**config.mk**
```make
export PLATFORM = asap7
export DESIGN_NAME = mem_stage
export DESIGN_NICKNAME = d
export VERILOG_FILES = /design/src/rtl/mem_stage.sv
export SDC_FILE = /design/constraint.sdc
export NUM_CORES = 1
export LEC_CHECK = 0
export BUFFER_PORTS_ARGS = -buffer_cell BUFx2_ASAP7_75t_R
export CAP_MARGIN = 10
export CORE_UTILIZATION = 58
export CORNER = BC
export CTS_CLUSTER_SIZE = 40
export DETAILED_ROUTE_END_ITERATION = 12
export PLACE_DENSITY = 0.95
export SLEW_MARGIN = 10
export SYNTH_ARGS = -nofsm -noshare
export SYNTH_HDL_FRONTEND = slang
export SYNTH_SLANG_ARGS = --single-unit
export TNS_END_PERCENT = 1
```
**constraint.sdc**
```tcl
# times in ps, capacitances in fF
create_clock -name clk -period 540 [get_ports clk]
set_input_delay 27 -clock clk [delete_from_list [all_inputs] [get_ports clk]]
set_output_delay 27 -clock clk [all_outputs]
set_load 5 [all_outputs]
```
**src/rtl/mem_stage.sv**
```systemverilog
// Memory-access pipeline stage: issues loads/stores over a req/ready + rvalid
// port, steers byte lanes, extends load data and registers writeback results.
module mem_stage #(
  parameter int width   = 32,
  parameter int rsWidth = 5
) (
  input  logic               clk,
  input  logic               resetN,
  input  logic               read,
  input  logic               write,
  input  logic               noMEM,
  input  logic [width-1:0]   value,
  input  logic [width-1:0]   address,
  input  logic [2:0]         addressMode,
  input  logic [rsWidth-1:0] rd,
  output logic               memReq,
  output logic               memWe,
  output logic [width-1:0]   memAddr,
  output logic [width-1:0]   memWData,
  output logic [3:0]         memByteEn,
  input  logic               memReady,
  input  logic               memRValid,
  input  logic [width-1:0]   memRData,
  output logic               stallOut,
  output logic [rsWidth-1:0] rdOut,
  output logic [width-1:0]   valueOut,
  output logic               regWriteOut,
  output logic               misalignOut
);

  typedef enum logic [1:0] {IDLE, REQ, WAIT_RD} state_t;

  state_t state, state_next;

  logic               memop;
  logic               access_ok;
  logic [3:0]         st_be;
  logic [width-1:0]   st_data;
  logic [width-1:0]   load_ext;
  logic [7:0]         load_byte;
  logic [15:0]        load_half;

  logic               op_load_q;
  logic [1:0]         lane_q;
  logic [2:0]         mode_q;
  logic [rsWidth-1:0] rd_q;

  // The pass-through hint carries no information this stage needs.
  logic unused_nomem;
  assign unused_nomem = noMEM;

  assign memop = read | write;

  // Legal and naturally aligned; read wins when both flags are set.
  // NOTE: every always_comb output gets a default first so no latch is inferred.
  always_comb begin
    access_ok = 1'b0;
    case (addressMode)
      3'd0:    access_ok = 1'b1;
      3'd1:    access_ok = ~address[0];
      3'd2:    access_ok = (address[1:0] == 2'b00);
      3'd4:    access_ok = read;
      3'd5:    access_ok = read & ~address[0];
      default: access_ok = 1'b0;
    endcase
  end

  always_comb begin
    st_be   = 4'b1111;
    st_data = value;
    case (addressMode)
      3'd0: begin
        st_be   = 4'b0001 << address[1:0];
        st_data = {(width/8){value[7:0]}};
      end
      3'd1: begin
        st_be   = 4'b0011 << {address[1], 1'b0};
        st_data = {(width/16){value[15:0]}};
      end
      default: ;
    endcase
  end

  always_comb begin
    load_byte = memRData[{lane_q, 3'b000} +: 8];
    load_half = memRData[{lane_q[1], 4'b0000} +: 16];
    case (mode_q)
      3'd0:    load_ext = {{(width-8){load_byte[7]}}, load_byte};
      3'd4:    load_ext = {{(width-8){1'b0}}, load_byte};
      3'd1:    load_ext = {{(width-16){load_half[15]}}, load_half};
      3'd5:    load_ext = {{(width-16){1'b0}}, load_half};
      default: load_ext = memRData;
    endcase
  end

  // NOTE: sequential state uses non-blocking assignments only.
  always_ff @(posedge clk or negedge resetN) begin
    if (!resetN) state <= IDLE;
    else         state <= state_next;
  end

  always_comb begin
    state_next = state;
    case (state)
      IDLE:    if (memop && access_ok) state_next = REQ;
      REQ:     if (memReady) state_next = op_load_q ? WAIT_RD : IDLE;
      WAIT_RD: if (memRValid) state_next = IDLE;
      default: state_next = IDLE;
    endcase
  end

  // A store leaves the stage on acceptance, so EX may advance in that cycle.
  always_comb begin
    memReq   = (state == REQ);
    stallOut = 1'b0;
    case (state)
      IDLE:    stallOut = memop & access_ok;
      REQ:     stallOut = ~(memReady & ~op_load_q);
      WAIT_RD: stallOut = ~memRValid;
      default: stallOut = 1'b0;
    endcase
  end

  always_ff @(posedge clk or negedge resetN) begin
    if (!resetN) begin
      op_load_q   <= 1'b0;
      lane_q      <= '0;
      mode_q      <= '0;
      rd_q        <= '0;
      memWe       <= 1'b0;
      memAddr     <= '0;
      memWData    <= '0;
      memByteEn   <= '0;
      rdOut       <= '0;
      valueOut    <= '0;
      regWriteOut <= 1'b0;
      misalignOut <= 1'b0;
    end else begin
      regWriteOut <= 1'b0;
      misalignOut <= 1'b0;
      case (state)
        IDLE: begin
          if (!memop) begin
            rdOut       <= rd;
            valueOut    <= value;
            regWriteOut <= (rd != '0);
          end else if (access_ok) begin
            op_load_q <= read;
            lane_q    <= address[1:0];
            mode_q    <= addressMode;
            rd_q      <= rd;
            memWe     <= ~read;
            memAddr   <= {address[width-1:2], 2'b00};
            memWData  <= st_data;
            memByteEn <= read ? 4'b1111 : st_be;
          end else begin
            misalignOut <= 1'b1;
          end
        end
        WAIT_RD: begin
          if (memRValid) begin
            rdOut       <= rd_q;
            valueOut    <= load_ext;
            regWriteOut <= (rd_q != '0);
          end
        end
        default: ;
      endcase
    end
  end

endmodule

```
==> impl_results.md, run 1 <==
- Number of pins with negative max-slew slack in the final report: 0
- Std-Cell Rows: between 40 and 50
- Final Cycle Share: 56.7%
- Highest cell delay on the worst timing path: 86 ps
- Critical Path Slowest Stage Cell: AO21x2_ASAP7_75t_R
- Setup repair after global routing missed its margin: false
- Placed Area: 118 sq um
- Violated checks: negative hold slack
- Global-route total usage across every layer: 15.0%
- Total power per unit cell area: 14,800 mW/mm^2
- Worst hold margin: -9.99 ps
- Max transition margin: between 10% and 20%
- Worst IR Drop VDD: 4.19 mV
- Share of final-layout standard cells stronger than drive strength 1: 46.5%
- M3 wirelength from detailed routing: ~1.4 mm
- Pint: about 1.2 mW
- Cell-by-cell listing of the critical path: AND2x4 -> NAND2x1 -> AO21x2 -> OR2x2 -> OA21x2
- Type of the worst setup path: register to register
- Synthesized area: roughly 99 sq um
- Drt wl/cell: 2.17 um
- Clock buffers created by TritonCTS: 17
- Drc violations: 0
- Crit end category: register
- Combinational group share of total power: 49.4%
- Clock Pin Slew Worst Setup and Hold Paths: 12 ps
- Detailed-placement wirelength estimate: ~1.9 mm
- Number of distinct library cells after synthesis: 37
- Height of the die: 15.0 um
- Routed Wire Length: 2.79 mm
- Path class of the lowest-slack min-delay path: primary input to asynchronous set/reset pin
- Overall via count from detail_route: 8,858
- Hold Fails Final Rpt: 4
- Smallest setup slack after layout: roughly 230 ps
- Largest net degree at the start of global routing: 80
- CP arrival: about 350 ps
- Post-route M2 wirelength: between 700 and 800 um
- Initial Utilization: 58.5%
- H-Tree Depth: 4
- Critical path peak fanout: 79
- Ant diodes: 0
- Top flip-flop cell by instance count after synthesis: DFFASRHQNx1_ASAP7_75t_R
- Required time of the critical path: 585 ps
- Setup violation total in the final timing report: 0
- Clock Skew: 3.91 ps
- NumNets Final: 1,285
- Pre-antenna DRT Iters: 4
- Run status: finished, violations left
- Worst Tran Pin Value: 258 ps
- Die width: roughly 15 um
- Max-capacitance violation count: 0
- Total Power Consumption: between 1.5 and 2 mW
- Crit path time final: 306 ps
- Setup Buffers After CTS: 0
- Clock insertion delay at the later pin of the skew report: a little over 60 ps
- Worst setup SP type: register
- Syn Inst Count: 745
- Violation count after the first detailed-route iteration: 283
- Clk pwr share: 19.6%
- Count of buffers inserted at the top-level ports: 217
- CTS Sinks: 119
- Global-route wire length before repair: 4.27 mm
- Share of synthesized area occupied by flip-flops and latches: 45.7%
- Overflow left after global routing: 0
- Pleak: 69.4 nW
- Place WS: 258 ps
- Part of the power in registers: 30.9%
- Root buffer cell: BUFx4_ASAP7_75t_R
- Highest Clock Rate: 3270 MHz
- I/O pins: 221
- Via count normalized by instance count: 6.91
- Post-Synthesis Mean Instance Area: 0.133 sq um
- Area of the die: 226 sq um
- Flop and latch count out of synthesis: 119
- Yosys warning total: 1
- Async set-reset flop share out of synthesis: 100%
- Max clock buf depth: 2
- Area delta synth->final: 33.9%
- Final cell utilization of the core: 78.4%
- Filler cells: 725
- Remaining number of nets flagged by the antenna check after routing: 0
- Switching Fraction: 39.2%
- Synth top area cells: DFFASRHQNx1_ASAP7_75t_R 46%, AO21x1_ASAP7_75t_R 9.7%, AND2x2_ASAP7_75t_R 9.2%
- Via count of the first global-routing pass: 8,362
- TritonCTS clock tree: built
- Switching power of the nets: 0.768 mW
- Setup total negative slack: 0 ps
- Core Region: 169 sq um
- Portion of synthesized cell area occupied by the leading cell type: 45.7%
- Last weighted congestion value of the routability-driven placer: 0.615
- DR WL M4: 452 um
- Top cell type by total area after synthesis: DFFASRHQNx1_ASAP7_75t_R
- Final instance area: between 100 and 150 sq um
flip-flops by register name, indices dropped and copies added, names as in the netlist:
signal,cells
memWe,1
state,2
misalignOut,1
regWriteOut,1
valueOut,32
memAddr,30
rdOut,5
memWData,32
mode_q,3
memByteEn,4
lane_q,2
op_load_q,1
rd_q,5
worst max-delay path: cells and delay by family (launching register included):
family,cells,cell delay (ps)
AND/OR/NAND/NOR,3,80
AO/OA/AOI/OAI,2,102
flip-flops,1,70
stage by stage:
| stage | cells | hold slack, ps |
|---|---|---|
| final | 1282 | -9.99 |
| after global routing | 1282 | 0.166 |
| after CTS | 1279 | 0.135 |
| after detailed placement | 1129 | 39.3 |
| after global placement | 1129 | 38.9 |
| after floorplan | 864 | 10.1 |
layout by cell type, fill, tap and decap left out, drive strengths merged:
master | Yosys | layout
AO22 | 4 | 4
AOI221 | 8 | 8
AND3 | 27 | 27
AO32 | 3 | 3
INV | 130 | 135
AO222 | 3 | 3
AND5 | 1 | 1
OA211 | 11 | 11
OAI21 | 5 | 5
AO221 | 6 | 6
OR2 | 11 | 11
NAND3 | 1 | 1
OA21 | 39 | 39
OAI22 | 1 | 1
TIELO | 1 | 2
AOI21 | 14 | 14
AO21 | 112 | 112
DFFASRHQN | 119 | 119
AND4 | 18 | 18
OR5 | 1 | 1
OR4 | 18 | 18
BUF | 50 | 367
TIEHI | 1 | 119
AND2 | 108 | 108
OR3 | 4 | 4
NAND2 | 37 | 37
NOR2 | 12 | 12
cells in the mapped netlist (11+ instances only):
cell / instances
NAND2x1_ASAP7_75t_R: 35
DFFASRHQNx1_ASAP7_75t_R: 119
AOI21x1_ASAP7_75t_R: 14
AND3x1_ASAP7_75t_R: 26
BUFx2_ASAP7_75t_R: 30
AO21x1_ASAP7_75t_R: 110
NOR2x1_ASAP7_75t_R: 12
OA21x2_ASAP7_75t_R: 39
AND2x2_ASAP7_75t_R: 104
AND4x1_ASAP7_75t_R: 18
OR2x2_ASAP7_75t_R: 11
INVx1_ASAP7_75t_R: 128
OR4x1_ASAP7_75t_R: 18
OA211x2_ASAP7_75t_R: 11
power by group through the flow:
stage          Combinational (mW)  Clock, mW  Sequential, mW
4_1_cts                     0.956      0.385           0.603
3_3_place_gp                0.905          0           0.605
6_report                    0.967      0.384           0.606
5_1_grt                     0.997      0.395           0.612
3_5_place_dp                0.914          0           0.608
2_1_floorplan               0.727          0           0.585
final timing paths:
path / slack (ps) / from / endpoint / depth (start not counted)
max in group asynchronous: 427 / resetN / memAddr[13] / 3
worst max-delay path: 234 / state[0] / memWData[17] / 5
worst max register to register: 234 / state[0] / memWData[17] / 5
worst min register to register: 40 / rdOut[2] / rdOut[2] / 1
worst min-delay path: -10 / resetN / lane_q[1] / 2
min in group clk: 2 / value[9] / memWData[9] / 5
logic make-up (layout without fill, tap and decap cells):
family | count (synthesis) | in the layout | share of synthesized area, %
buf+inv | 180 | 502 | 10.5
simple gates | 238 | 238 | 22.1
other cells | 2 | 121 | 0.0886
flops | 119 | 119 | 45.7
compound gates | 206 | 206 | 21.6
routing by layer:
metal / vias to the layer above / GRT usage, % / part of all wire (%)
M1: 3175 / - / -
M3: 945 / 30.9 / 49
M4: 181 / 5.27 / 16
M5: 2 / 6.52 / 7.1
M6: 0 / 0 / 0
M7: - / 0 / 0
M2: 4555 / 30.8 / 27
final cells by class:
| class | count | area [sq um] | share of cell area [%] |
|---|---|---|---|
| sequential | 119 | 45.1 | 34.1 |
| tap | 96 | 2.80 | 2.12 |
| multi-input combinational | 444 | 43.2 | 32.7 |
| tie | 121 | 5.29 | 4.00 |
| clock inverter | 5 | 0.423 | 0.320 |
| clock buffer | 26 | 4.71 | 3.56 |
| timing repair buffer | 341 | 24.9 | 18.8 |
| inverter | 130 | 5.73 | 4.33 |
what timing repair did:
action                                 in CTS  in global routing
hold buffers                              119                  3
endpoints found under the hold margin      82                  3
gates resized for setup                     0                  0
Power figures use the tool's default switching activity.
==> inputs of run 2 (changes only) <==
- CORE_UTILIZATION: 58 -> 49
- PLACE_DENSITY: 0.95 -> 0.9
- clock period: 540 -> 261 ps (I/O delays scaled with it)
==> impl_results.md, run 2 (synthesis results as in run 1) <==
- Largest net degree at the start of global routing: 66
- Worst hold margin: between 1.5 and 2 ps
- Remaining number of nets flagged by the antenna check after routing: 0
- Clock insertion delay at the later pin of the skew report: 62 ps
- Placed Area: around 120 sq um
- CTS Sinks: 119
- Global-route wire length before repair: 4.56 mm
- Setup total negative slack: 0 ps
- Violation count after the first detailed-route iteration: 282
- Register-to-Register Path Depth: 6
- Top flop regs: memWData (32), valueOut (32), memAddr (30)
- Path class of the lowest-slack min-delay path: primary input to register
- Final Cycle Share: 95.9%
- Setup violation total in the final timing report: 0
- Endpoint of the worst-slack reg-to-reg timing path: valueOut[5]
- Area of the die: 262 sq um
- M3 wirelength from detailed routing: 1.58 mm
- Final cell utilization of the core: 73.1%
- Max transition margin: 48.4%
- Final instance area: 145 sq um
- Crit path time final: approximately 250 ps
- Clock Pin Slew Worst Setup and Hold Paths: 11 ps
- Post-route insts no fill: 1,455
- Highest Clock Rate: 4000 MHz
- Pre-antenna DRT Iters: 4
- Multi-input combinational cell area: 43.2 sq um
- Hold Fails Final Rpt: 0
- R2r setup slk: 30 ps
- Initial Utilization: 49.7%
- Total power per unit cell area: approximately 30,000 mW/mm^2
- Via count normalized by instance count: 6.70
- Crit end category: output port
- Worst IR Drop VDD: 9.15 mV
- Setup Buffers After CTS: 0
- Detailed-placement wirelength estimate: a little under 2 mm
- Global-route total usage across every layer: 13.7%
- Drt wl/cell: 2.11 um
- Capturing element of the worst setup path: stallOut
- CP arrival: 237 ps
- Pleak: 78.1 nW
- Die width: around 16 um
- Clock buffers created by TritonCTS: 17
- Via count of the first global-routing pass: 9,006
- Max-capacitance violation count: 0
- Leading cell types in the layout, fill and taps excluded: 491 x BUFx2_ASAP7_75t_R, 128 x INVx1_ASAP7_75t_R, 119 x DFFASRHQNx1_ASAP7_75t_R, 119 x TIEHIx1_ASAP7_75t_R, 109 x AO21x1_ASAP7_75t_R
- Most frequent standard cell in the layout excluding fill and tap cells: BUFx2_ASAP7_75t_R
- Run status: completed
- Post-route M2 wirelength: 839 um
- Root buffer cell: BUFx4_ASAP7_75t_R
- Number of placed instances with taps included: about 1,200
- Area delta synth->final: 47.0%
- Clock Skew: between 3 and 4 ps
- Max clock buf depth: 2
- Count of buffers inserted at the top-level ports: 217
- Overall via count from detail_route: approximately 9,800
- Setup crit start: state[1]
- Share of final-layout standard cells stronger than drive strength 1: 53.1%
- TritonCTS clock tree: built
- H-Tree Depth: 4
- Setup repair after global routing missed its margin: false
- Ant diodes: 0
- Std-Cell Rows: 52
- Drc violations: 0
- Number of pins with negative max-slew slack in the final report: 0
- Worst Tran Pin Value: 165 ps
- Filler cells: 867
- Critical path peak fanout: 16
- Worst setup SP type: register
- NumNets Final: 1,449
- Area occupied by registers: about 45 sq um
- Last weighted congestion value of the routability-driven placer: 0.609
- Worst reg2reg path startpoint: mode_q[1]
- DR WL M4: ~480 um
- Type of the worst setup path: register to output port
- Core Region: 199 sq um
- I/O pins: 221
- Height of the die: 16.2 um
- Routed Wire Length: just over 3 mm
- Overflow left after global routing: 0
- Max Used Layer: M5
- Required time of the critical path: 248 ps
## run 2: changes by cell type in the layout (fill, tap and decap cells not counted), sizes merged
cell	before	now
INV	135	137
BUF	367	530
## run 2: metal layers
| metal | vias up | global-route usage, % |
|---|---|---|
| M1 | 3504 | - |
| M2 | 5001 | 27.6 |
| M3 | 1051 | 28.9 |
| M4 | 195 | 5.27 |
| M5 | 0 | 5.66 |
| M6 | 0 | 0 |
| M7 | - | 0 |
## run 2: cell type report
class | instances | area share, %
Clock buffer | 25 | 3.23
Clock inverter | 7 | 0.452
Inverter | 130 | 3.95
Multi-Input combinational cell | 444 | 29.8
Sequential cell | 119 | 31.1
Tap cell | 104 | 2.09
Tie cell | 121 | 3.65
Timing Repair Buffer | 505 | 25.8
## run 2: how the worst min path moves through the flow
stage | from | endpoint | cells after the start | slack (ps)
after global routing | address[16] | memAddr[16] | 5 | 0.02
final | address[18] | memAddr[18] | 5 | 2
after floorplan | resetN | lane_q[0] | 0 | -4
after detailed placement | resetN | lane_q[0] | 1 | 16
after CTS | value[14] | memWData[14] | 5 | -12
after global placement | resetN | lane_q[1] | 1 | 16
## run 2: worst max-delay path, cell delays in order, from the launching register on
cell and delay [ps]:
DFFASRHQNx1_ASAP7_75t_R 52, AND2x4_ASAP7_75t_R 20, NAND2x1_ASAP7_75t_R 9, AOI21x1_ASAP7_75t_R 44
AO221x1_ASAP7_75t_R 29, BUFx2_ASAP7_75t_R 20
## run 2: repair_timing
| item | 4_1_cts | 5_1_grt |
|---|---|---|
| resized for setup | 0 | 0 |
| hold endpoints to repair | 222 | 41 |
| endpoints found under the setup margin | 0 | 0 |
| hold buffers | 239 | 33 |
## run 2: per-stage QoR
| stage | total power, mW | worst slack [ps] |
|---|---|---|
| floorplan | 2.71 | 80.3 |
| global placement | 3.15 | 60.1 |
| detailed placement | 3.17 | 57.1 |
| CTS | 4.23 | 11.5 |
| global route | 4.38 | 3.43 |
| finish | 4.29 | 10.8 |
## run 2: power breakdown
group / total [mW] / internal, mW / switching (mW)
Combinational: 2.23 / 1.02 / 1.22
Sequential: 1.23 / 1.09 / 0.145
Clock: 0.822 / 0.513 / 0.309
Total: 4.29 / 2.61 / 1.67
==> inputs of run 3 (changes only) <==
- ABC_AREA: not set -> 1
- CELL_PAD_IN_SITES_DETAIL_PLACEMENT: not set -> 0
- CELL_PAD_IN_SITES_GLOBAL_PLACEMENT: not set -> 1
- CORE_UTILIZATION: 49 -> 38
- PLACE_DENSITY: 0.9 -> 0.89
==> impl_results.md, run 3 <==
- Run status: finished, violations left
- Violated checks: negative setup slack
- Flop and latch count out of synthesis: 119
- Hold Fails Final Rpt: 0
- GR Layer Usage M3: 20.6%
- Number of distinct library cells after synthesis: 28
- Highest Clock Rate: 3690 MHz
- Global-route wire length before repair: 4.78 mm
- Share of synthesized area occupied by flip-flops and latches: 40.3%
- Global-route total usage across every layer: about a tenth
- Critical path peak fanout: 70
- Violation count after the first detailed-route iteration: between 100 and 150
- Synth top area cells: DFFASRHQNx1_ASAP7_75t_R 40%, OAI21x1_ASAP7_75t_R 14%, NAND2x1_ASAP7_75t_R 8.8%
- H-Tree Depth: 4
- Smallest setup slack after layout: -10.2 ps
- Type of the worst setup path: register to register
- Detailed-placement wirelength estimate: 2.21 mm
- Core Region: 291 sq um
- Syn Inst Count: 873
- Number of pins with negative max-slew slack in the final report: 0
- CTS Sinks: 119
- Clock Skew: between 3 and 4 ps
- NumNets Final: 1,652
- Via count normalized by instance count: 5.98
- Worst hold margin: 1.39 ps
- Ant diodes: 0
- Portion of synthesized cell area occupied by the leading cell type: 40.3%
- Std-Cell Rows: 63
- Area delta synth->final: 46.8%
- Max transition margin: between 30% and 40%
- Overall via count from detail_route: 10,046
- Via count of the first global-routing pass: approximately 9,400
- Final Cycle Share: 104%
- CP arrival: 329 ps
- Yosys warning total: 1
- Leading cell types in the layout, fill and taps excluded: 555 x BUFx2_ASAP7_75t_R, 202 x INVx1_ASAP7_75t_R, 134 x OAI21x1_ASAP7_75t_R
- Height of the die: 19.2 um
- Worst Tran Pin Value: between 200 and 250 ps
- Die width: 19.2 um
- Place WS: 45.9 ps
- Largest net degree at the start of global routing: 71
- Root buffer cell: BUFx4_ASAP7_75t_R
- Worst IR Drop VDD: 10.1 mV
- Pleak: 85.1 nW
- Global routing usage on M2: 23.2%
- Max-capacitance violation count: 0
- Count of buffers inserted at the top-level ports: 217
- TritonCTS clock tree: built
- Worst setup SP type: register
- Dominant cell by count in the synthesized netlist: INVx1_ASAP7_75t_R
- Crit path time final: 271 ps
- Clock insertion delay at the later pin of the skew report: 64 ps
- Area of the die: about 370 sq um
- Path class of the lowest-slack min-delay path: primary input to asynchronous set/reset pin
- Drc violations: 0
- Most frequent standard cell in the layout excluding fill and tap cells: BUFx2_ASAP7_75t_R
- Synthesized area: 112 sq um
- Fraction of M4 tracks used by global routing: 3.66%
- Post-Synthesis Mean Instance Area: 0.128 sq um
- Final cell utilization of the core: 56.5%
- Total power per unit cell area: 30,800 mW/mm^2
- Initial Utilization: 38.5%
- Routed Wire Length: 3.16 mm
- Setup violation total in the final timing report: 12
- I/O pins: 221
- Clock Pin Slew Worst Setup and Hold Paths: approximately 15 ps
- Remaining number of nets flagged by the antenna check after routing: 0
- Pre-antenna DRT Iters: 4
- Gr busiest metal: M2
- Top flip-flop cell by instance count after synthesis: DFFASRHQNx1_ASAP7_75t_R
- Last weighted congestion value of the routability-driven placer: 0.560
- Filler cells: roughly 1,500
- Share of final-layout standard cells stronger than drive strength 1: 46.4%
- Clock buffers created by TritonCTS: 17
- Overflow left after global routing: 0
- Crit end category: register
- Drt wl/cell: 1.88 um
- Commonest cells in the netlist: 202 x INVx1_ASAP7_75t_R, 134 x OAI21x1_ASAP7_75t_R, 119 x DFFASRHQNx1_ASAP7_75t_R
- Top cell type by total area after synthesis: DFFASRHQNx1_ASAP7_75t_R
- Required time of the critical path: ~320 ps
- Setup repair after global routing missed its margin: false
- Top flop regs: memWData (32), valueOut (32), memAddr (30)
- Async set-reset flop share out of synthesis: 100%
- Max clock buf depth: 2
-- run 3: changes by cell type after synthesis, sizes merged, moves of 18 or more --
| cell | delta |
|---|---|
| OAI21 | +129 |
| NAND2 | +119 |
| AND2 | -89 |
| INV | +79 |
| AO21 | -62 |
| AOI22 | +24 |
| NOR2 | +23 |
| AND4 | -18 |
-- run 3: cell type report --
type	instances	area, sq um	area share, %
tie cells	121	5.29	3.22
repair buffers	579	43.4	26.4
multi-input cells	494	52.5	31.9
flip-flops and latches	119	45.1	27.4
inverters	209	9.26	5.63
clock inverters	12	1.33	0.807
well taps	126	3.67	2.23
clock buffers	20	3.85	2.34
-- run 3: final timing paths --
path | from | end | slack [ps] | depth (start not counted)
worst max-delay path | state[0] | memAddr[2] | -10 | 8
worst min-delay path | resetN | valueOut[30] | 1 | 5
worst max register to register | state[0] | memAddr[2] | -10 | 8
worst min register to register | valueOut[7] | valueOut[7] | 48 | 3
max in group asynchronous | resetN | memAddr[16] | 167 | 5
min in group clk | memRData[13] | valueOut[13] | 2 | 7
-- run 3: per-layer routing --
metal	routed length, um	vias to the layer above
M5	135	2
M3	1540	642
M6	3	0
M4	352	143
M1	-	3900
M7	0	-
M2	1130	5359
-- run 3: kinds of logic (layout without fill, tap and decap cells) --
kind of cell | after synthesis | in the layout | share of synthesized area [%]
buf+inv | 258 | 820 | 12.8
compound gates | 263 | 263 | 26.3
simple gates | 231 | 231 | 20.6
other cells | 2 | 121 | 0.0781
flops | 119 | 119 | 40.3
-- run 3: where the power goes --
| part | switching [mW] | internal [mW] | leakage [nW] |
|---|---|---|---|
| Clock | 0.338 | 0.440 | 4.49 |
| Combinational | 1.84 | 1.16 | 67.1 |
| Sequential | 0.150 | 1.14 | 13.6 |
-- run 3: timing repair --
item | 4_1_cts | 5_1_grt
endpoints found under the hold margin | 174 | 30
hold buffers | 270 | 68
setup buffers | 1 | 0
endpoints found under the setup margin | 1 | 0
gates resized for setup | 3 | 0
-- run 3: stage by stage --
step / instance area (sq um) / setup TNS (ps) / cells / total power [mW]
floorplan: 117 / 0 / 992 / 3.40
global placement: 135 / 0 / 1309 / 3.93
detailed placement: 135 / 0 / 1309 / 3.95
CTS: 160 / 0 / 1612 / 5.00
global route: 165 / 0 / 1680 / 5.23
finish: 165 / -70.2 / 1680 / 5.07
-- run 3: worst max-delay path: stages, from the launching register on --
cell                     delay [ps]
DFFASRHQNx1_ASAP7_75t_R          52
AND2x2_ASAP7_75t_R               19
OAI21x1_ASAP7_75t_R              11
INVx1_ASAP7_75t_R                10
OAI21x1_ASAP7_75t_R              17
BUFx24_ASAP7_75t_R               28
NAND2x2_ASAP7_75t_R              31
OAI21x1_ASAP7_75t_R              11
BUFx2_ASAP7_75t_R                19
